This run uses the IHP SG13G2 PDK with a modified .lib file. The gates' delay, capacitance and power values were changed, so the results differ from those of the original IHP SG13G2. The other PDK files (.lef, .gds, wire RC) are unchanged.

$ cat src/rtl/product_accumulator.sv
// product_accumulator
//   Sums a programmed number of signed products from the 32x32 pipelined
//   multiplier into a wide accumulator and returns the 64-bit result over a
//   valid/ready handshake.
//
//   Optional feature: define ACC_SAT_EN to clamp the final sum to the signed
//   64-bit range and report clamping on sat. Without it, res is the low 64
//   bits of the accumulator (modular wrap) and sat is constant 0.
//
// Ports:
//   clk        rising-edge clock
//   rst        synchronous, active-high reset
//   start      begin a job (accepted only in IDLE)
//   len        number of products to sum, latched on accepted start
//   prod       signed product from the multiplier
//   prod_valid prod is valid this cycle
//   res        signed 64-bit result, registered
//   res_valid  res holds a completed result
//   res_ready  consumer accepts res
//   busy       high whenever the block is not IDLE
//   sat        result was clamped (ACC_SAT_EN only)
//   drop       sticky: a prod_valid arrived outside RUN
module product_accumulator #(
  parameter int PROD_W = 64,
  parameter int LEN_W  = 8,
  parameter int ACC_W  = 72
) (
  input  logic              clk,
  input  logic              rst,
  input  logic              start,
  input  logic [LEN_W-1:0]  len,
  input  logic [PROD_W-1:0] prod,
  input  logic              prod_valid,
  output logic [63:0]       res,
  output logic              res_valid,
  input  logic              res_ready,
  output logic              busy,
  output logic              sat,
  output logic              drop
);

  typedef enum logic [1:0] {IDLE, RUN, DONE} state_t;

  state_t             state_q, state_d;
  logic [ACC_W-1:0]   acc, acc_next, prod_ext;
  logic [LEN_W-1:0]   cnt, len_q;
  logic               last;
  logic [63:0]        res_d;
  logic               sat_q, sat_d;

  assign prod_ext = {{(ACC_W-PROD_W){prod[PROD_W-1]}}, prod};
  assign acc_next = acc + prod_ext;
  assign last     = (cnt == len_q - LEN_W'(1));

`ifdef ACC_SAT_EN
  logic pos_ovf, neg_ovf;
  // Sum fits in 64 bits only when bits [ACC_W-1:63] are all equal.
  assign pos_ovf = ~acc_next[ACC_W-1] & (|acc_next[ACC_W-2:63]);
  assign neg_ovf =  acc_next[ACC_W-1] & ~(&acc_next[ACC_W-2:63]);

  always_comb begin
    res_d = acc_next[63:0];
    sat_d = 1'b0;
    if (pos_ovf) begin
      res_d = 64'h7FFF_FFFF_FFFF_FFFF;
      sat_d = 1'b1;
    end else if (neg_ovf) begin
      res_d = 64'h8000_0000_0000_0000;
      sat_d = 1'b1;
    end
  end
`else
  assign res_d = acc_next[63:0];
  assign sat_d = 1'b0;
`endif

  // State register
  always_ff @(posedge clk) begin
    if (rst) state_q <= IDLE;
    else     state_q <= state_d;
  end

  // Next-state logic
  always_comb begin
    state_d = state_q;
    case (state_q)
      IDLE:    if (start) state_d = (len == '0) ? DONE : RUN;
      RUN:     if (prod_valid && last) state_d = DONE;
      DONE:    if (res_ready) state_d = IDLE;
      default: state_d = IDLE;
    endcase
  end

  // Outputs decoded from the registered state
  always_comb begin
    busy      = (state_q != IDLE);
    res_valid = (state_q == DONE);
  end

  // Datapath
  always_ff @(posedge clk) begin
    if (rst) begin
      acc   <= '0;
      cnt   <= '0;
      len_q <= '0;
      res   <= '0;
      sat_q <= 1'b0;
      drop  <= 1'b0;
    end else begin
      if (prod_valid && state_q != RUN) drop <= 1'b1;
      case (state_q)
        IDLE: begin
          if (start) begin
            len_q <= len;
            acc   <= '0;
            cnt   <= '0;
            // A product arriving with the accepted start is itself a drop,
            // so the cleared flag immediately picks it up.
            drop  <= prod_valid;
            if (len == '0) begin
              res   <= '0;
              sat_q <= 1'b0;
            end
          end
        end
        RUN: begin
          if (prod_valid) begin
            acc <= acc_next;
            cnt <= cnt + LEN_W'(1);
            if (last) begin
              res   <= res_d;
              sat_q <= sat_d;
            end
          end
        end
        default: ;
      endcase
    end
  end

  assign sat = sat_q;

endmodule

$ cat config.mk
export PLATFORM = ihp-sg13g2
export DESIGN_NAME = product_accumulator
export DESIGN_NICKNAME = d
export VERILOG_FILES = /design/src/rtl/product_accumulator.sv
export SDC_FILE = /design/constraint.sdc
export NUM_CORES = 1
export LEC_CHECK = 0
export BUFFER_PORTS_ARGS = -buffer_cell sg13g2_buf_1
export CORE_MARGIN = 24
export CORE_UTILIZATION = 54
export CTS_CLUSTER_DIAMETER = 150
export DETAILED_ROUTE_END_ITERATION = 16
export LIB_FILES = /design/modified/sg13g2_stdcell_typ_1p20V_25C.lib
export PLACE_DENSITY_LB_ADDON = 0.25
export SLEW_MARGIN = 20
export SYNTH_ARGS = -nofsm -noshare
export SYNTH_HDL_FRONTEND = slang
export SYNTH_SLANG_ARGS = --single-unit
export TNS_END_PERCENT = 20
$ cat constraint.sdc
create_clock -name clk -period 2.65 [get_ports clk]
set_input_delay 0.1325 -clock clk [delete_from_list [all_inputs] [get_ports clk]]
set_output_delay 0.1325 -clock clk [all_outputs]
set_load 0.02 [all_outputs]
$ cat ihp-sg13g2_excerpts/config.mk
# From ihp-sg13g2/config.mk (excerpt)
# A value set with ?= is a default, which the design's own settings replace.
export DONT_USE_CELLS += \
sg13g2_lgcp_1 \
sg13g2_sighold \
sg13g2_slgcp_1 \
sg13g2_dfrbp_2
export CORE_MARGIN ?= 17.5
export PLACE_DENSITY ?= 0.65
export MIN_ROUTING_LAYER    ?= Metal2
export MAX_ROUTING_LAYER    ?= Metal5
$ cat ihp-sg13g2_excerpts/tech.lef
# From ihp-sg13g2/lef/sg13g2_tech.lef (excerpt)
LAYER Metal1
  TYPE ROUTING ;
  DIRECTION HORIZONTAL ;
  PITCH 0.42 ;
  WIDTH 0.16 ;
END Metal1
LAYER Metal2
  TYPE ROUTING ;
  DIRECTION VERTICAL ;
  PITCH 0.48 ;
  WIDTH 0.20 ;
END Metal2
LAYER Metal3
  TYPE ROUTING ;
  DIRECTION HORIZONTAL ;
  PITCH 0.42 ;
  WIDTH 0.20 ;
END Metal3
LAYER Metal4
  TYPE ROUTING ;
  DIRECTION VERTICAL ;
  PITCH 0.48 ;
  WIDTH 0.20 ;
END Metal4
LAYER Metal5
  TYPE ROUTING ;
  DIRECTION HORIZONTAL ;
  PITCH 0.42 ;
  WIDTH 0.20 ;
END Metal5
# From ihp-sg13g2/lef/sg13g2_stdcell.lef (excerpt)
SITE CoreSite
  CLASS CORE ;
  SIZE 0.48 BY 3.78 ;
END CoreSite
$ cat ihp-sg13g2_excerpts/setRC.tcl
# From ihp-sg13g2/setRC.tcl (excerpt)
# kohm/um and pF/um, for estimates until the routed wires are extracted.
set_layer_rc -layer Metal2 -resistance 2.53519E-03 -capacitance 1.69121E-04
set_layer_rc -layer Metal3 -resistance 1.54329E-03 -capacitance 1.82832E-04
set_layer_rc -layer Metal4 -resistance 6.31424E-04 -capacitance 1.66454E-04
set_layer_rc -layer Metal5 -resistance 6.84051E-04 -capacitance 8.57431E-05
set_wire_rc -signal -resistance 2.07259E-03 -capacitance 1.73072E-04
set_wire_rc -clock -resistance 2.48603E-03 -capacitance 1.44812E-04
$ cat ihp-sg13g2_excerpts/modified/cells.lib
/* modified .lib: these are not the original PDK's values */
/* Excerpt of the modified library that the flow read. It holds, for a selection of cell families,
   the type with the most total area after synthesis of run 1. It also covers part of the worst
   setup path after synthesis of run 1. Delay tables are given for some arcs of that path, cut to
   the rows and columns near its slews and loads. Of an arc's conditions, only those that set its
   delay on the path are kept. The other tables are samples, cut to their first index points.
   Everything else is left out. */
/* /design/modified/sg13g2_stdcell_typ_1p20V_25C.lib (modified) */
library (sg13g2_stdcell_typ_1p20V_25C) {
  delay_model : table_lookup;
  capacitive_load_unit (1,pf);
  leakage_power_unit : "1pW";
  time_unit : "1ns";
  voltage_unit : "1V";
  nom_voltage : 1.2;
  power_lut_template (POWER_7x7ds1) {
    variable_1 : input_transition_time;
    variable_2 : total_output_net_capacitance;
  }
  lu_table_template (TIMING_DELAY_7x7ds1) {
    variable_1 : input_net_transition;
    variable_2 : total_output_net_capacitance;
  }
  power_lut_template (passive_POWER_7x1ds1) {
    variable_1 : input_transition_time;
  }
  cell (sg13g2_a21oi_1) {
    area : 9.072;
    cell_leakage_power : 163.702;
    pin (Y) {
      direction : "output";
      function : "!((A1*A2)+B1)";
    }
    pin (A1) {
      direction : "input";
      capacitance : 0.00229058;
    }
    pin (A2) {
      direction : "input";
      capacitance : 0.00231761;
    }
    pin (B1) {
      direction : "input";
      capacitance : 0.0021875;
    }
  }
  cell (sg13g2_a221oi_1) {
    area : 14.5152;
    pin (Y) {
      direction : "output";
      function : "!((A1*A2)+(B1*B2)+C1)";
      timing () {
        related_pin : "C1";
        timing_sense : negative_unate;
        timing_type : combinational;
        when : "(!A1 * !A2 * B1 * !B2)";
        cell_rise (TIMING_DELAY_7x7ds1) {
          index_1 ("0.0186, 0.0966");
          index_2 ("0.001, 0.0234");
          values ( \
            "0.068744, 0.25751", \
            "0.100834, 0.294003" \
          );
        }
      }
    }
    pin (A1) {
      direction : "input";
      capacitance : 0.00225458;
    }
    pin (A2) {
      direction : "input";
      capacitance : 0.00228188;
    }
    pin (B1) {
      direction : "input";
      capacitance : 0.00222264;
    }
    pin (B2) {
      direction : "input";
      capacitance : 0.00229565;
    }
    pin (C1) {
      direction : "input";
      capacitance : 0.00217048;
    }
  }
  cell (sg13g2_and2_1) {
    area : 9.072;
    cell_leakage_power : 148.619;
    pin (X) {
      direction : "output";
      function : "(A*B)";
      timing () {
        related_pin : "B";
        timing_sense : positive_unate;
        timing_type : combinational;
        cell_fall (TIMING_DELAY_7x7ds1) {
          index_1 ("0.0186, 0.0966");
          index_2 ("0.001, 0.0234");
          values ( \
            "0.0718904, 0.138019", \
            "0.113918, 0.18137" \
          );
        }
      }
    }
    pin (A) {
      direction : "input";
      capacitance : 0.00211032;
    }
    pin (B) {
      direction : "input";
      capacitance : 0.00210498;
    }
  }
  cell (sg13g2_buf_1) {
    area : 7.2576;
    cell_leakage_power : 126.865;
    pin (X) {
      direction : "output";
      function : "A";
    }
    pin (A) {
      direction : "input";
      capacitance : 0.00199178;
    }
  }
  cell (sg13g2_buf_2) {
    area : 9.072;
    pin (X) {
      direction : "output";
      function : "A";
      timing () {
        related_pin : "A";
        timing_sense : positive_unate;
        timing_type : combinational;
        cell_fall (TIMING_DELAY_7x7ds1) {
          index_1 ("0.0186, 0.0966");
          index_2 ("0.001, 0.0468");
          values ( \
            "0.0567744, 0.113988", \
            "0.0905157, 0.148939" \
          );
        }
      }
    }
    pin (A) {
      direction : "input";
      capacitance : 0.00230495;
    }
  }
  cell (sg13g2_dfrbpq_1) {
    area : 48.9888;
    cell_leakage_power : 505.411;
    pin (Q) {
      direction : "output";
      function : "IQ";
      timing () {
        related_pin : "CLK";
        timing_sense : non_unate;
        timing_type : rising_edge;
        cell_fall (TIMING_DELAY_7x7ds1) {
          index_1 ("0.0186, 0.0966, 0.174");
          index_2 ("0.001, 0.0234");
          values ( \
            "0.165085, 0.223756", \
            "0.205327, 0.264133", \
            "0.232379, 0.291154" \
          );
        }
      }
    }
    pin (CLK) {
      direction : "input";
      capacitance : 0.00246502;
      internal_power () {
        rise_power (passive_POWER_7x1ds1) {
          index_1 ("0.0186, 0.0966");
          values ( \
            "0.010384, 0.0100209" \
          );
        }
      }
    }
    pin (D) {
      direction : "input";
      capacitance : 0.00126346;
    }
    pin (RESET_B) {
      direction : "input";
      capacitance : 0.00452713;
    }
    ff (IQ,IQN) {
      clear : "RESET_B'";
      clocked_on : "CLK";
      next_state : "D";
    }
  }
  cell (sg13g2_inv_1) {
    area : 5.4432;
    cell_leakage_power : 113.406;
    pin (Y) {
      direction : "output";
      function : "!(A)";
      timing () {
        related_pin : "A";
        timing_sense : negative_unate;
        timing_type : combinational;
        cell_rise (TIMING_DELAY_7x7ds1) {
          index_1 ("0.0186, 0.0966");
          index_2 ("0.001, 0.0234, 0.039");
          values ( \
            "0.0308471, 0.127345, 0.192206", \
            "0.0597501, 0.191068, 0.258513" \
          );
        }
      }
    }
    pin (A) {
      direction : "input";
      capacitance : 0.00235131;
    }
  }
  cell (sg13g2_mux2_1) {
    area : 18.144;
    cell_leakage_power : 238.949;
    pin (X) {
      direction : "output";
      function : "(!S*A0)+(S*A1)";
      timing () {
        related_pin : "A0";
        timing_sense : positive_unate;
        timing_type : combinational;
        cell_rise (TIMING_DELAY_7x7ds1) {
          index_1 ("0.0186, 0.0966");
          index_2 ("0.001, 0.0234");
          values ( \
            "0.0723191, 0.136964", \
            "0.104828, 0.169777" \
          );
        }
      }
    }
    pin (A0) {
      direction : "input";
      capacitance : 0.00291958;
    }
    pin (A1) {
      direction : "input";
      capacitance : 0.00302884;
    }
    pin (S) {
      direction : "input";
      capacitance : 0.00530283;
    }
  }
  cell (sg13g2_nand2_1) {
    area : 7.2576;
    cell_leakage_power : 85.3079;
    pin (Y) {
      direction : "output";
      function : "!(A*B)";
    }
    pin (A) {
      direction : "input";
      capacitance : 0.00253962;
    }
    pin (B) {
      direction : "input";
      capacitance : 0.00262075;
    }
  }
  cell (sg13g2_nand3b_1) {
    area : 12.7008;
    pin (Y) {
      direction : "output";
      function : "!(!A_N*B*C)";
      timing () {
        related_pin : "C";
        timing_sense : negative_unate;
        timing_type : combinational;
        cell_rise (TIMING_DELAY_7x7ds1) {
          index_1 ("0.0186, 0.0966, 0.174");
          index_2 ("0.001, 0.0234");
          values ( \
            "0.0444285, 0.135531", \
            "0.0875989, 0.197184", \
            "0.112586, 0.247421" \
          );
        }
      }
    }
    pin (A_N) {
      direction : "input";
      capacitance : 0.00195585;
    }
    pin (B) {
      direction : "input";
      capacitance : 0.00261632;
    }
    pin (C) {
      direction : "input";
      capacitance : 0.00263106;
    }
  }
  cell (sg13g2_nor2_1) {
    area : 7.2576;
    cell_leakage_power : 88.7281;
    pin (Y) {
      direction : "output";
      function : "!(A+B)";
      internal_power () {
        related_pin : "B";
        rise_power (POWER_7x7ds1) {
          index_1 ("0.0186, 0.0966, 0.174");
          index_2 ("0.001, 0.0234");
          values ( \
            "0.0013741, 0.00163111", \
            "0.00132278, 0.0014753", \
            "0.00141757, 0.00146169" \
          );
        }
      }
    }
    pin (A) {
      direction : "input";
      capacitance : 0.00215888;
    }
    pin (B) {
      direction : "input";
      capacitance : 0.00207253;
    }
  }
  cell (sg13g2_nor4_1) {
    area : 10.8864;
    pin (Y) {
      direction : "output";
      function : "!(A+B+C+D)";
      timing () {
        related_pin : "A";
        timing_sense : negative_unate;
        timing_type : combinational;
        cell_rise (TIMING_DELAY_7x7ds1) {
          index_1 ("0.0186, 0.0966");
          index_2 ("0.001, 0.0234");
          values ( \
            "0.110076, 0.363472", \
            "0.134103, 0.388239" \
          );
        }
      }
    }
    pin (A) {
      direction : "input";
      capacitance : 0.00212059;
    }
    pin (B) {
      direction : "input";
      capacitance : 0.00213213;
    }
    pin (C) {
      direction : "input";
      capacitance : 0.00211035;
    }
    pin (D) {
      direction : "input";
      capacitance : 0.00201114;
    }
  }
  cell (sg13g2_o21ai_1) {
    area : 9.072;
    cell_leakage_power : 240.616;
    pin (Y) {
      direction : "output";
      function : "!((A1+A2)*B1)";
      timing () {
        related_pin : "A2";
        timing_sense : negative_unate;
        timing_type : combinational;
        cell_fall (TIMING_DELAY_7x7ds1) {
          index_1 ("0.0186, 0.0966, 0.174");
          index_2 ("0.001, 0.0234");
          values ( \
            "0.033424, 0.113622", \
            "0.0531808, 0.14343", \
            "0.0639806, 0.168004" \
          );
        }
      }
    }
    pin (A1) {
      direction : "input";
      capacitance : 0.00242752;
    }
    pin (A2) {
      direction : "input";
      capacitance : 0.00240523;
    }
    pin (B1) {
      direction : "input";
      capacitance : 0.00231093;
    }
  }
  cell (sg13g2_or2_1) {
    area : 9.072;
    cell_leakage_power : 184.981;
    pin (X) {
      direction : "output";
      function : "(A+B)";
    }
    pin (A) {
      direction : "input";
      capacitance : 0.00271563;
    }
    pin (B) {
      direction : "input";
      capacitance : 0.00252683;
    }
  }
  cell (sg13g2_or4_1) {
    area : 14.5152;
    pin (X) {
      direction : "output";
      function : "(A+B+C+D)";
      timing () {
        related_pin : "B";
        timing_sense : positive_unate;
        timing_type : combinational;
        cell_fall (TIMING_DELAY_7x7ds1) {
          index_1 ("0.0186, 0.0966");
          index_2 ("0.001, 0.0234");
          values ( \
            "0.279241, 0.413117", \
            "0.320091, 0.454209" \
          );
        }
      }
    }
    pin (A) {
      direction : "input";
      capacitance : 0.00284664;
    }
    pin (B) {
      direction : "input";
      capacitance : 0.00274687;
    }
    pin (C) {
      direction : "input";
      capacitance : 0.00271083;
    }
    pin (D) {
      direction : "input";
      capacitance : 0.00262052;
    }
  }
  cell (sg13g2_tiehi) {
    area : 7.2576;
    cell_leakage_power : 80.7119;
    pin (L_HI) {
      direction : "output";
      function : "1";
    }
  }
  cell (sg13g2_xnor2_1) {
    area : 14.5152;
    cell_leakage_power : 331.104;
    pin (Y) {
      direction : "output";
      function : "!(A^B)";
      internal_power () {
        related_pin : "B";
        rise_power (POWER_7x7ds1) {
          index_1 ("0.0186, 0.0966, 0.174");
          index_2 ("0.001, 0.0234");
          values ( \
            "0.00501144, 0.00499061", \
            "0.00479901, 0.00489833", \
            "0.00480252, 0.00490711" \
          );
        }
      }
    }
    pin (A) {
      direction : "input";
      capacitance : 0.00494718;
    }
    pin (B) {
      direction : "input";
      capacitance : 0.00447771;
    }
  }
  cell (sg13g2_xor2_1) {
    area : 14.5152;
    pin (X) {
      direction : "output";
      function : "(A^B)";
      timing () {
        related_pin : "B";
        timing_sense : positive_unate;
        timing_type : combinational;
        when : "!A";
        cell_rise (TIMING_DELAY_7x7ds1) {
          index_1 ("0.0186, 0.0966, 0.174");
          index_2 ("0.001, 0.0234, 0.039");
          values ( \
            "0.106299, 0.288753, 0.414948", \
            "0.15077, 0.336307, 0.463572", \
            "0.181005, 0.36665, 0.493899" \
          );
        }
      }
    }
    pin (A) {
      direction : "input";
      capacitance : 0.00505584;
    }
    pin (B) {
      direction : "input";
      capacitance : 0.00451934;
    }
  }
}
(results with the modified .lib)
# == Cells and area after synthesis of run 1, for the excerpt's cell types ==
# synth_cell_usage
cell_type,count,area_um2
dfrbpq_1,147,7201.4
nor2_1,225,1633.0
xnor2_1,100,1451.5
nand2_1,167,1212.0
a21oi_1,127,1152.1
o21ai_1,123,1115.9
buf_1,122,885.4
xor2_1,52,754.8
and2_1,36,326.6
mux2_1,17,308.4
inv_1,56,304.8
nor4_1,27,293.9
a221oi_1,18,261.3
or2_1,15,136.1
nand3b_1,9,114.3
or4_1,4,58.1
buf_2,2,18.1
tiehi,1,7.3
types not in the excerpt (22),257,2788.3
all cells,1505,20023.3

# == Worst setup path after synthesis of run 1, arc by arc ==
# Ideal clock, no wire load.
# synth_launch
kind,flip-flop to flip-flop
launch_clock_arrival_ns,0.0000
# synth_path_arcs
cell_type,pins,edge_in_out,input_slew_ns,load_pF,cell_delay_ns
dfrbpq_1,CLK->Q,rise->fall,0.0000,0.0020,0.1580
buf_1,A->X,fall->fall,0.0185,0.0238,0.1012
xnor2_1,A->Y,fall->fall,0.0754,0.0043,0.1583
nor4_1,A->Y,fall->rise,0.0745,0.0052,0.1744
nand2_1,A->Y,rise->fall,0.1486,0.0064,0.1305
nor4_2,B->Y,fall->rise,0.0994,0.0023,0.1335
a221oi_1,B2->Y,rise->fall,0.0846,0.0023,0.0916
buf_2,A->X,fall->fall,0.0782,0.0157,0.1012
a221oi_1,C1->Y,fall->rise,0.0359,0.0068,0.1249
nor4_1,C->Y,rise->fall,0.1743,0.0027,0.0788
or4_1,B->X,fall->fall,0.0497,0.0021,0.3019
and2_1,B->X,fall->fall,0.0607,0.0020,0.0974
buf_1,A->X,fall->fall,0.0226,0.0174,0.0881
or4_1,C->X,fall->fall,0.0579,0.0025,0.2850
nand3b_1,C->Y,fall->rise,0.0638,0.0046,0.0857
xor2_1,B->X,rise->rise,0.0677,0.0051,0.1679
o21ai_1,A2->Y,rise->fall,0.1147,0.0013,0.0568
# synth_capture
arrival_time_ns,2.3354
required_ns,2.5198
path_slack_ns,0.1844

(results with the modified .lib)
==> results of run 1 <==
## worst max-delay path, stage by stage, from the launching register on
cell and delay, ps:
dfrbpq_2 210, a22oi_1 150, o21ai_1 130, nand3_1 80
buf_2 90, nand4_1 150, buf_2 110, a221oi_1 190
buf_2 150, nand4_1 140, buf_2 120, and3_2 110
buf_1 80, nor3_2 100, buf_2 120, nor2_1 40
o21ai_1 90, xor2_1 210, a21o_1 160, a21o_1 120
## flip-flops by register name, indices dropped and copies added, names as in the netlist
register / cells
state_q: 2
cnt: 8
drop: 1
acc: 64
len_q: 8
res: 64
## placed cells by master, fill, tap and decap left out, types with 3 or more instances in the layout
| cell type | count |
|---|---|
| and2_1 | 35 |
| buf_8 | 33 |
| buf_2 | 18 |
| o21ai_1 | 123 |
| and3_1 | 10 |
| a21oi_2 | 5 |
| tiehi | 147 |
| nand2_1 | 165 |
| nor4_2 | 9 |
| nand3_1 | 31 |
| buf_16 | 16 |
| mux2_1 | 17 |
| dlygate4sd3_1 | 5 |
| nand4_1 | 9 |
| a221oi_1 | 18 |
| nor4_1 | 19 |
| nor3_2 | 3 |
| buf_1 | 272 |
| dfrbpq_2 | 7 |
| and2_2 | 3 |
| dfrbpq_1 | 140 |
| nor2_2 | 4 |
| or2_1 | 15 |
| a22oi_1 | 60 |
| inv_1 | 69 |
| nand2b_1 | 27 |
| or4_1 | 4 |
| xor2_1 | 52 |
| nor2b_1 | 27 |
| a21oi_1 | 124 |
| nand3b_1 | 9 |
| nor2_1 | 223 |
| xnor2_1 | 100 |
| a21o_1 | 23 |
| nor3_1 | 40 |
## power by group through the flow
stage	Clock (W)	Combinational, W	Sequential [W]
final	0.00203	0.000875	0.00303
after global routing	0.00215	0.000989	0.00304
after CTS	0.00204	0.000853	0.00302
after detailed placement	0	0.000841	0.00305
after global placement	0	0.000826	0.00304
after floorplan	0	0.000567	0.00303
## through the flow
step / setup WS, ps / hold slack (ps) / total power [W] / cells
detailed placement: -15.4 / 293 / 0.00389 / 1784
CTS: -9.38 / 0.223 / 0.00592 / 1851
global route: -158 / 19.5 / 0.00618 / 1874
floorplan: 184 / 254 / 0.00359 / 1651
finish: -10.2 / 21.4 / 0.00593 / 1874
global placement: 57.1 / 291 / 0.00387 / 1784
## per-layer routing
| layer | up-vias | share of wire | track usage |
|---|---|---|---|
| Metal1 | 5734 | - | - |
| Metal2 | 4984 | 0.53 | 0.270 |
| Metal3 | 378 | 0.42 | 0.156 |
| Metal4 | 2 | 0.053 | 0.000375 |
| Metal5 | - | 0.00015 | 0 |
## cell families after synthesis
logic type | share of synthesized area
simple gates | 0.266
compound gates | 0.175
buf+inv | 0.0719
xor+xnor | 0.110
flops | 0.360
mux | 0.0164
other cells | 0.000725
## layout make-up
class | instances | area (µm²)
Clock inverter | 13 | 70.8
Fill cell | 1931 | 12500
Timing Repair Buffer | 295 | 2220
Sequential cell | 147 | 7210
Tie cell | 148 | 1070
Inverter | 56 | 305
Clock buffer | 49 | 1500
Multi-Input combinational cell | 1166 | 11500
## worst paths after layout
kind / start / endpoint / slack, ps / cells past startpoint
worst min register to register: res[62] / res[62] / 300 / 2
worst max-delay path: acc[0] / acc[56] / -10 / 19
worst min-delay path: len[3] / len_q[3] / 20 / 3
worst max register to register: acc[0] / acc[56] / -10 / 19
## what timing repair did
item / 4_1_cts / 5_1_grt
pin swaps: 2 / 34
setup buffers: 0 / 24
endpoints found under the hold margin: 5 / 0
resized for setup: 1 / 31
hold buffers: 5 / 0
endpoints found under the setup margin: 5 / 46
==> out/results.txt, run 1 <==
Status: finished, violations left
Failing checks: fanout limit, setup timing
GRT Overall Usage: 0.104
Number of port buffers: 143
Drt via density: 5.92
Pin count of the biggest net entering global routing: 17
Largest cells by area after synthesis: dfrbpq_1 36%, nor2_1 8.2%, xnor2_1 7.2%
CP Class: reg2reg
Crit. End Element: register
FF+latch count, synth: 147
Worst slew margin: 0.822
PnR worst setup slack: -10.2 ps
Syn avg cell area: 13.3 µm²
Dpl hpwl: 36.7 mm
Grt total ovfl: 0
Via count: 11100
Post-synth top cells: 225 x nor2_1, 167 x nand2_1, 147 x dfrbpq_1
Placer Congestion: 0.530
Fin util: 0.657
First-pass DRT Iterations: 5
Worst-case clock buffer depth: 3
DR iter-0 viols: 642
Period utilisation layout: 1.00
# IOs: 145
Clock transition at path regs: 30 ps
NetSw: 0.00143 W
Comb pwr share: 0.148
Count leader, synth: nor2_1
Worst-margin pin slew: 447 ps
Die X: 241 µm
Synthesized instance count: 1505
Max-fanout violation count: 1
Required @ worst endpoint: 2850 ps
Number of diodes: 0
Worst Path Arrival: 2860 ps
Pwr per Cell Area: 248 nW/µm²
Die ar.: 57900 µm²
Worst hold path class: in2reg
Maximum clock frequency: 376 MHz
Max VDD drop: 4.43 mV
Num CTS Buffers: 49
Leading area contributor after synthesis: dfrbpq_1
P_int: 0.00450 W
Well Taps: 0
RSZ-0062 raised after global routing: yes
Worst-Skew Late Latency: 330 ps
Initial antenna violation count: 0
Routed WL: 46.4 mm
Mapped Area: 20000 µm²
Wire per inst: 24.8 µm
CTS Sinks: 147
Placeable Area: 36400 µm²
CTS tree: built
Vias in the first global route: 10600
Nets: 1940
Unique masters post-synth: 40
Drc violations: 0
Post-DRT Antenna Nets: 0
Final min period: 2660 ps
Synth warn: 1
Max Cap Viol: 0
Layout cell share with drive strength beyond 1: 0.0566
Initial Util: 0.550
Dpl cell area: 21900 µm²
Metal3 Wirelength: 19.4 mm
Leakage power: 1190 nW
Die Ht: 241 µm
Count of pins over their slew limit: 0
# rows: 50
Setup-failing EPs final: 2
Seq/Total Area, Yosys: 0.360
Routed wl Metal4: 2.45 mm
Ys flop type: dfrbpq_1
WL Metal2: 24.6 mm
Worst-path maximum fanout: 5
Final hold vios: 0
Clock share of power: 0.342
Clock Tree Root: buf_8
Share of power burned in registers: 0.511
Final setup TNS: -19.1 ps
Setup crit start kind: register
Area Growth Syn to Fin: 19.3%
Sw Ratio: 0.241
Clock skew: 8.49 ps
Top-area cell type share of the netlist area: 0.360
Final Cell Area: 23900 µm²
H-tree levels: 5
Global-route wire length before repair: 70.8 mm
Note: power is estimated with default switching activity, not from simulation.
==> run 2: changes to the inputs <==
--- a/config.mk
+++ b/config.mk
@@ -6,8 +6,10 @@
 export NUM_CORES = 1
 export LEC_CHECK = 0
 export BUFFER_PORTS_ARGS = -buffer_cell sg13g2_buf_1
+export CELL_PAD_IN_SITES_DETAIL_PLACEMENT = 1
+export CELL_PAD_IN_SITES_GLOBAL_PLACEMENT = 2
 export CORE_MARGIN = 24
-export CORE_UTILIZATION = 54
+export CORE_UTILIZATION = 34
 export CTS_CLUSTER_DIAMETER = 150
 export DETAILED_ROUTE_END_ITERATION = 16
 export LIB_FILES = /design/modified/sg13g2_stdcell_typ_1p20V_25C.lib
(results with the modified .lib)
==> out/results.txt, run 2 (synthesis gave the netlist of run 1 again) <==
Status: finished, violations left
Failing checks: fanout limit, setup timing
Area Growth Syn to Fin: 21.1%
Pin count of the biggest net entering global routing: 17 (unchanged)
H-tree levels: 5 (unchanged)
Max Cap Viol: 0 (unchanged)
# rows: 63 (+26%)
End of the worst register-to-register path: res[63]
Num CTS Buffers: 49 (unchanged)
# IOs: 145 (unchanged)
Wire per inst: 28.2 µm (+14%)
Maximum clock frequency: 376 MHz (about the same)
Leakage power: 2750 nW (+130%)
WHS Endpoint: len_q[1]
Most frequent cells in the layout: 319 x buf_1, 223 x nor2_1, 165 x nand2_1, 147 x tiehi, 144 x dfrbpq_1
Metal3 Wirelength: 23.8 mm (+23%)
Commonest non-fill, non-tap cell in the layout: buf_1
Post-DRT Antenna Nets: 0 (unchanged)
Fin util: 0.420 (-0.237)
RSZ-0062 raised after global routing: yes
Max VDD drop: 4.95 mV (+12%)
Global-route wire length before repair: 82.1 mm (+16%)
Clock Tree Root: buf_8
CP Class: reg2reg
Die X: 291 µm (+21%)
Well Taps: 0 (unchanged)
Cell depth of the worst hold path: 3 (unchanged)
Worst-Skew Late Latency: 340 ps (about the same)
Via count: 11000 (-0.91%)
PnR worst setup slack: -8.17 ps (+1.99 ps)
Pwr per Cell Area: 248 nW/µm² (-0.20%)
Vias in the first global route: 11700 (+10%)
Number of port buffers: 143 (unchanged)
Worst-margin pin slew: 456 ps (+9.66 ps)
R2r worst-path depth: 17 (-2)
Drt via density: 5.72 (-3.4%)
Initial antenna violation count: 0 (unchanged)
Count of pins over their slew limit: 0 (unchanged)
Worst slew margin: 0.818 (-0.00385)
Worst-path maximum fanout: 4 (-1)
Worst hold path class: in2reg
GRT Overall Usage: 0.0836 (-0.0200)
Placer Congestion: 0.517 (-2.4%)
Crit. End Element: register
Period utilisation layout: 1.00 (about the same)
Power Total: 0.00600 W (+1.3%)
Worst Path Arrival: 2860 ps (about the same)
Placeable Area: 57700 µm² (+59%)
Layout cell share with drive strength beyond 1: 0.0520 (-0.00456)
Clock skew: 8.49 ps (+0.00572 ps)
Reg2reg start: acc[8]
Routed wl Metal4: 678 µm (-72%)
Hold_sp: len[1]
First-pass DRT Iterations: 4 (-1)
Dpl hpwl: 44.1 mm (+20%)
Required @ worst endpoint: 2850 ps (about the same)
Nets: 1989 (+2.5%)
Initial Util: 0.347 (-0.204)
Setup-failing EPs final: 1 (-1)
Final hold vios: 0 (unchanged)
DR iter-0 viols: 489 (-24%)
Clock transition at path regs: 20 ps (about the same)
Reg2reg setup slack: -8 ps (about the same)
Worst-case clock buffer depth: 3 (unchanged)
CTS tree: built
Number of diodes: 0 (unchanged)
WL Metal2: 29.8 mm (+21%)
Die ar.: 84500 µm² (+46%)
Grt total ovfl: 0 (unchanged)
Drc violations: 0 (unchanged)
Max layer used: Metal5
Setup crit start kind: register
Setup WS pre-CTS: -113 ps (-97.1 ps)
Final min period: 2660 ps (-1.99 ps)
Max-fanout violation count: 1 (unchanged)
CTS Sinks: 147 (unchanged)
Routed WL: 54.2 mm (+17%)
Top flop regs: acc (64), res (64)
Die Ht: 291 µm (+21%)
Worst hold slack: 29.4 ps (+8.09 ps)
[run 2: cell count changes in the layout (fill, tap and decap cells not counted), sizes merged]
cell	delta
buf	+49
[run 2: final cells by class]
type	count	area, µm²
clock buffers	49	1500
multi-input cells	1166	11500
clock inverters	13	70.8
repair buffers	344	2610
tie cells	148	1070
fillers	4300	33500
flip-flops and latches	147	7210
inverters	56	305
[run 2: critical path, stage by stage, from the launching register on]
cell	delay (ps)
dfrbpq_2	200
and2_1	90
a21o_1	130
a221oi_1	170
nand4_1	160
buf_2	110
a221oi_1	190
buf_8	120
nand4_1	140
buf_2	130
and3_2	120
or4_1	270
and3_2	140
nor2_2	70
buf_2	90
mux2_2	160
a221oi_1	180
o21ai_1	60
[run 2: worst max-delay path by stage]
stage | slack, ps | start | end | cells past startpoint
after global routing | -230 | acc[8] | res[63] | 17
after global placement | -30 | prod[8] | acc[62] | 17
after floorplan | 180 | acc[14] | acc[43] | 16
after CTS | 0.4 | acc[8] | res[63] | 16
after detailed placement | -110 | prod[2] | res[63] | 17
final | -8 | acc[8] | res[63] | 17
[run 2: metal layers]
metal,up-vias,global-route usage
Metal5,-,0
Metal4,2,0.000152
Metal3,122,0.133
Metal2,5036,0.209
Metal1,5837,-
[run 2: where the power goes]
group          total, W  switching (W)  internal [W]
clock network   0.00206       0.000798       0.00126
registers       0.00302      0.0000619       0.00296
logic          0.000918       0.000632      0.000286
total           0.00600        0.00149       0.00451
[run 2: repair_timing]
action / 4_1_cts / 5_1_grt
pin swaps: 7 / 21
endpoints found under the hold margin: 5 / 0
setup endpoints to repair: 11 / 36
hold buffers: 5 / 0
resized for setup: 3 / 17
setup buffers: 5 / 20
[run 2: metrics by stage]
stage               setup TNS, ps  cells  instance area, µm²
floorplan                       0   1651               21100
global placement            -38.2   1831               22300
detailed placement           -401   1831               22300
CTS                             0   1903               24000
global route                -2010   1923               24200
finish                      -8.17   1923               24200
==> run 3: changes to the inputs <==
--- a/config.mk
+++ b/config.mk
@@ -9,7 +9,7 @@
 export CELL_PAD_IN_SITES_DETAIL_PLACEMENT = 1
 export CELL_PAD_IN_SITES_GLOBAL_PLACEMENT = 2
 export CORE_MARGIN = 24
-export CORE_UTILIZATION = 34
+export CORE_UTILIZATION = 38
 export CTS_CLUSTER_DIAMETER = 150
 export DETAILED_ROUTE_END_ITERATION = 16
 export LIB_FILES = /design/modified/sg13g2_stdcell_typ_1p20V_25C.lib
==> constraint.sdc (replaced) <==
create_clock -name clk -period 2.5 [get_ports clk]
set_input_delay 0.125 -clock clk [delete_from_list [all_inputs] [get_ports clk]]
set_output_delay 0.125 -clock clk [all_outputs]
set_load 0.02 [all_outputs]
(results with the modified .lib)
==> out/results.txt, run 3 (synthesis gave the netlist of run 1 again) <==
CP Buf/Inv Count: 5 (+1)
PnR worst setup slack: -73.0 ps (-64.8 ps)
Count of pins over their slew limit: 0 (unchanged)
Well Taps: 0 (unchanged)
Number of diodes: 0 (unchanged)
# IOs: 145 (unchanged)
Crit. End Element: register
CP Class: reg2reg
Initial Util: 0.385 (+0.0379)
Status: finished, violations left
Required @ worst endpoint: 2690 ps (-160 ps)
Placeable Area: 52000 µm² (-9.9%)
First-pass DRT Iterations: 4 (unchanged)
Final Cell Area: 25000 µm² (+3.1%)
Reg2reg start: acc[8]
Worst hold path class: in2reg
Initial antenna violation count: 0 (unchanged)
Grt total ovfl: 0 (unchanged)
Leakage power: 2180 nW (-21%)
Fillers: 3874 (-9.9%)
Power Total: 0.00643 W (+7.1%)
Via count: 11500 (+4.2%)
Vias in the first global route: 11900 (+2.1%)
Placer Congestion: 0.509 (-1.6%)
Wire per inst: 28.2 µm (-0.16%)
CTS Sinks: 147 (unchanged)
Clock skew: 7.73 ps (-0.765 ps)
DR iter-0 viols: 503 (+2.9%)
Clock transition at path regs: 30 ps (about the same)
Max layer used: Metal5
Worst-Skew Late Latency: 330 ps (about the same)
DP Cell Count: 1895 (+3.5%)
Slowest-stage cell, CP: a221oi_1
Crit. path cell count: 17 (unchanged)
Global-route wire length before repair: 83.9 mm (+2.2%)
Number of port buffers: 143 (unchanged)
# rows: 60 (-4.8%)
Period utilisation layout: 1.03 (+0.0261)
Num CTS Buffers: 49 (unchanged)
Worst Path Arrival: 2770 ps (-90 ps)
Nets: 2066 (+3.9%)
Finished Layout Cells: 2000 (+4.0%)
Setup-failing EPs final: 7 (+6)
Drt via density: 5.73 (+0.21%)
Layout cell share with drive strength beyond 1: 0.0685 (+0.0165)
RSZ-0062 raised after global routing: yes
Post-DRT Antenna Nets: 0 (unchanged)
Drc violations: 0 (unchanged)
Worst-path maximum fanout: 3 (-1)
Hold_sp: res_ready
Final hold vios: 0 (unchanged)
Worst path max stage delay: 210 ps (-60 ps)
Crit path capture: acc[57]
Setup crit start kind: register
Metal3 Wirelength: 23.9 mm (+0.68%)
Max-fanout violation count: 1 (unchanged)
Dpl cell area: 22800 µm² (+2.1%)
Reg2reg setup slack: -70 ps (-60 ps)
End of the worst register-to-register path: acc[57]
Pin count of the biggest net entering global routing: 17 (unchanged)
H-tree levels: 5 (unchanged)
Worst slew margin: 0.846 (+0.0278)
Dpl hpwl: 44.5 mm (+0.90%)
WL Metal2: 31.3 mm (+5.1%)
Critical path origin: acc[8]
Worst-case clock buffer depth: 3 (unchanged)
Top flop regs: acc (64), res (64)
Maximum clock frequency: 389 MHz (+3.3%)
Clock Tree Root: buf_8
Setup WS pre-CTS: -181 ps (-68.4 ps)
Commonest non-fill, non-tap cell in the layout: buf_1
Max Cap Viol: 0 (unchanged)
Die X: 278 µm (-4.5%)
Pwr per Cell Area: 257 nW/µm² (+3.8%)
Die Ht: 278 µm (-4.5%)
Routed wl Metal4: 1.06 mm (+57%)
Fin util: 0.480 (+0.0605)
Critical path's top delay family: simple AND/OR/NAND/NOR gates
Die ar.: 77000 µm² (-8.8%)
Max VDD drop: 3.93 mV (-21%)
R2r worst-path depth: 17 (unchanged)
Worst-margin pin slew: 387 ps (-69.7 ps)
CTS tree: built
Most frequent cells in the layout: 377 x buf_1, 221 x nor2_1, 159 x nand2_1, 147 x tiehi, 144 x dfrbpq_1
Area Growth Syn to Fin: 24.9%
Routed WL: 56.3 mm (+3.8%)
Final min period: 2570 ps (-85.2 ps)
Failing checks: fanout limit, setup timing
GRT Overall Usage: 0.0935 (+0.00989)
Crit-path cells: or2_2 -> a221oi_1 -> nand4_1 -> buf_2 -> a221oi_1 -> buf_2 -> nand4_1 -> buf_2 -> and3_2 -> buf_1 -> nor3_2 -> nand2_2 -> a221oi_1 -> buf_2 -> xnor2_1 -> a221oi_1 -> nor2_1
## run 3: power by group
group	switching, W	total (W)	internal (W)
logic	0.000702	0.00103	0.000328
clock network	0.000857	0.00219	0.00134
registers	0.0000621	0.00320	0.00314
## run 3: final cells by class
type / instances / area (µm²) / area share
Sequential cell: 147 / 7210 / 0.288
Tie cell: 148 / 1070 / 0.0430
Multi-Input combinational cell: 1166 / 11600 / 0.464
Clock buffer: 49 / 1500 / 0.0602
Timing Repair Buffer: 421 / 3250 / 0.130
Clock inverter: 13 / 70.8 / 0.00283
Inverter: 56 / 305 / 0.0122
## run 3: per-layer routing
| metal | vias up | global-route usage |
|---|---|---|
| Metal5 | - | 0 |
| Metal4 | 2 | 0.000446 |
| Metal3 | 168 | 0.145 |
| Metal1 | 5985 | - |
| Metal2 | 5306 | 0.238 |
## run 3: stage by stage
stage	TNS, ps	hold WS [ps]
5_1_grt	-5470	52.3
3_5_place_dp	-1060	296
4_1_cts	-189	56.4
6_report	-211	72.2
2_1_floorplan	0	246
3_3_place_gp	-471	291
## run 3: worst min-delay path by stage
stage                  to  slack (ps)  depth (start not counted)
2_1_floorplan    len_q[7]         250                          2
4_1_cts        state_q[1]          60                          3
3_3_place_gp      res[61]         290                          2
5_1_grt        state_q[1]          50                          3
6_report       state_q[1]          70                          3
3_5_place_dp      res[59]         300                          2
## run 3: tightest hold or removal path: cells and delay by family
family,cells,cell delay [ps]
AND/OR/NAND/NOR,1,100
buffers and inverters,1,40
AO/OA/AOI/OAI,1,80
## run 3: timing repair
item / 4_1_cts / 5_1_grt
hold endpoints to repair: 8 / 0
hold buffers: 8 / 0
setup buffers: 6 / 31
setup endpoints to repair: 14 / 83
pin swaps: 13 / 53
gates resized for setup: 6 / 47
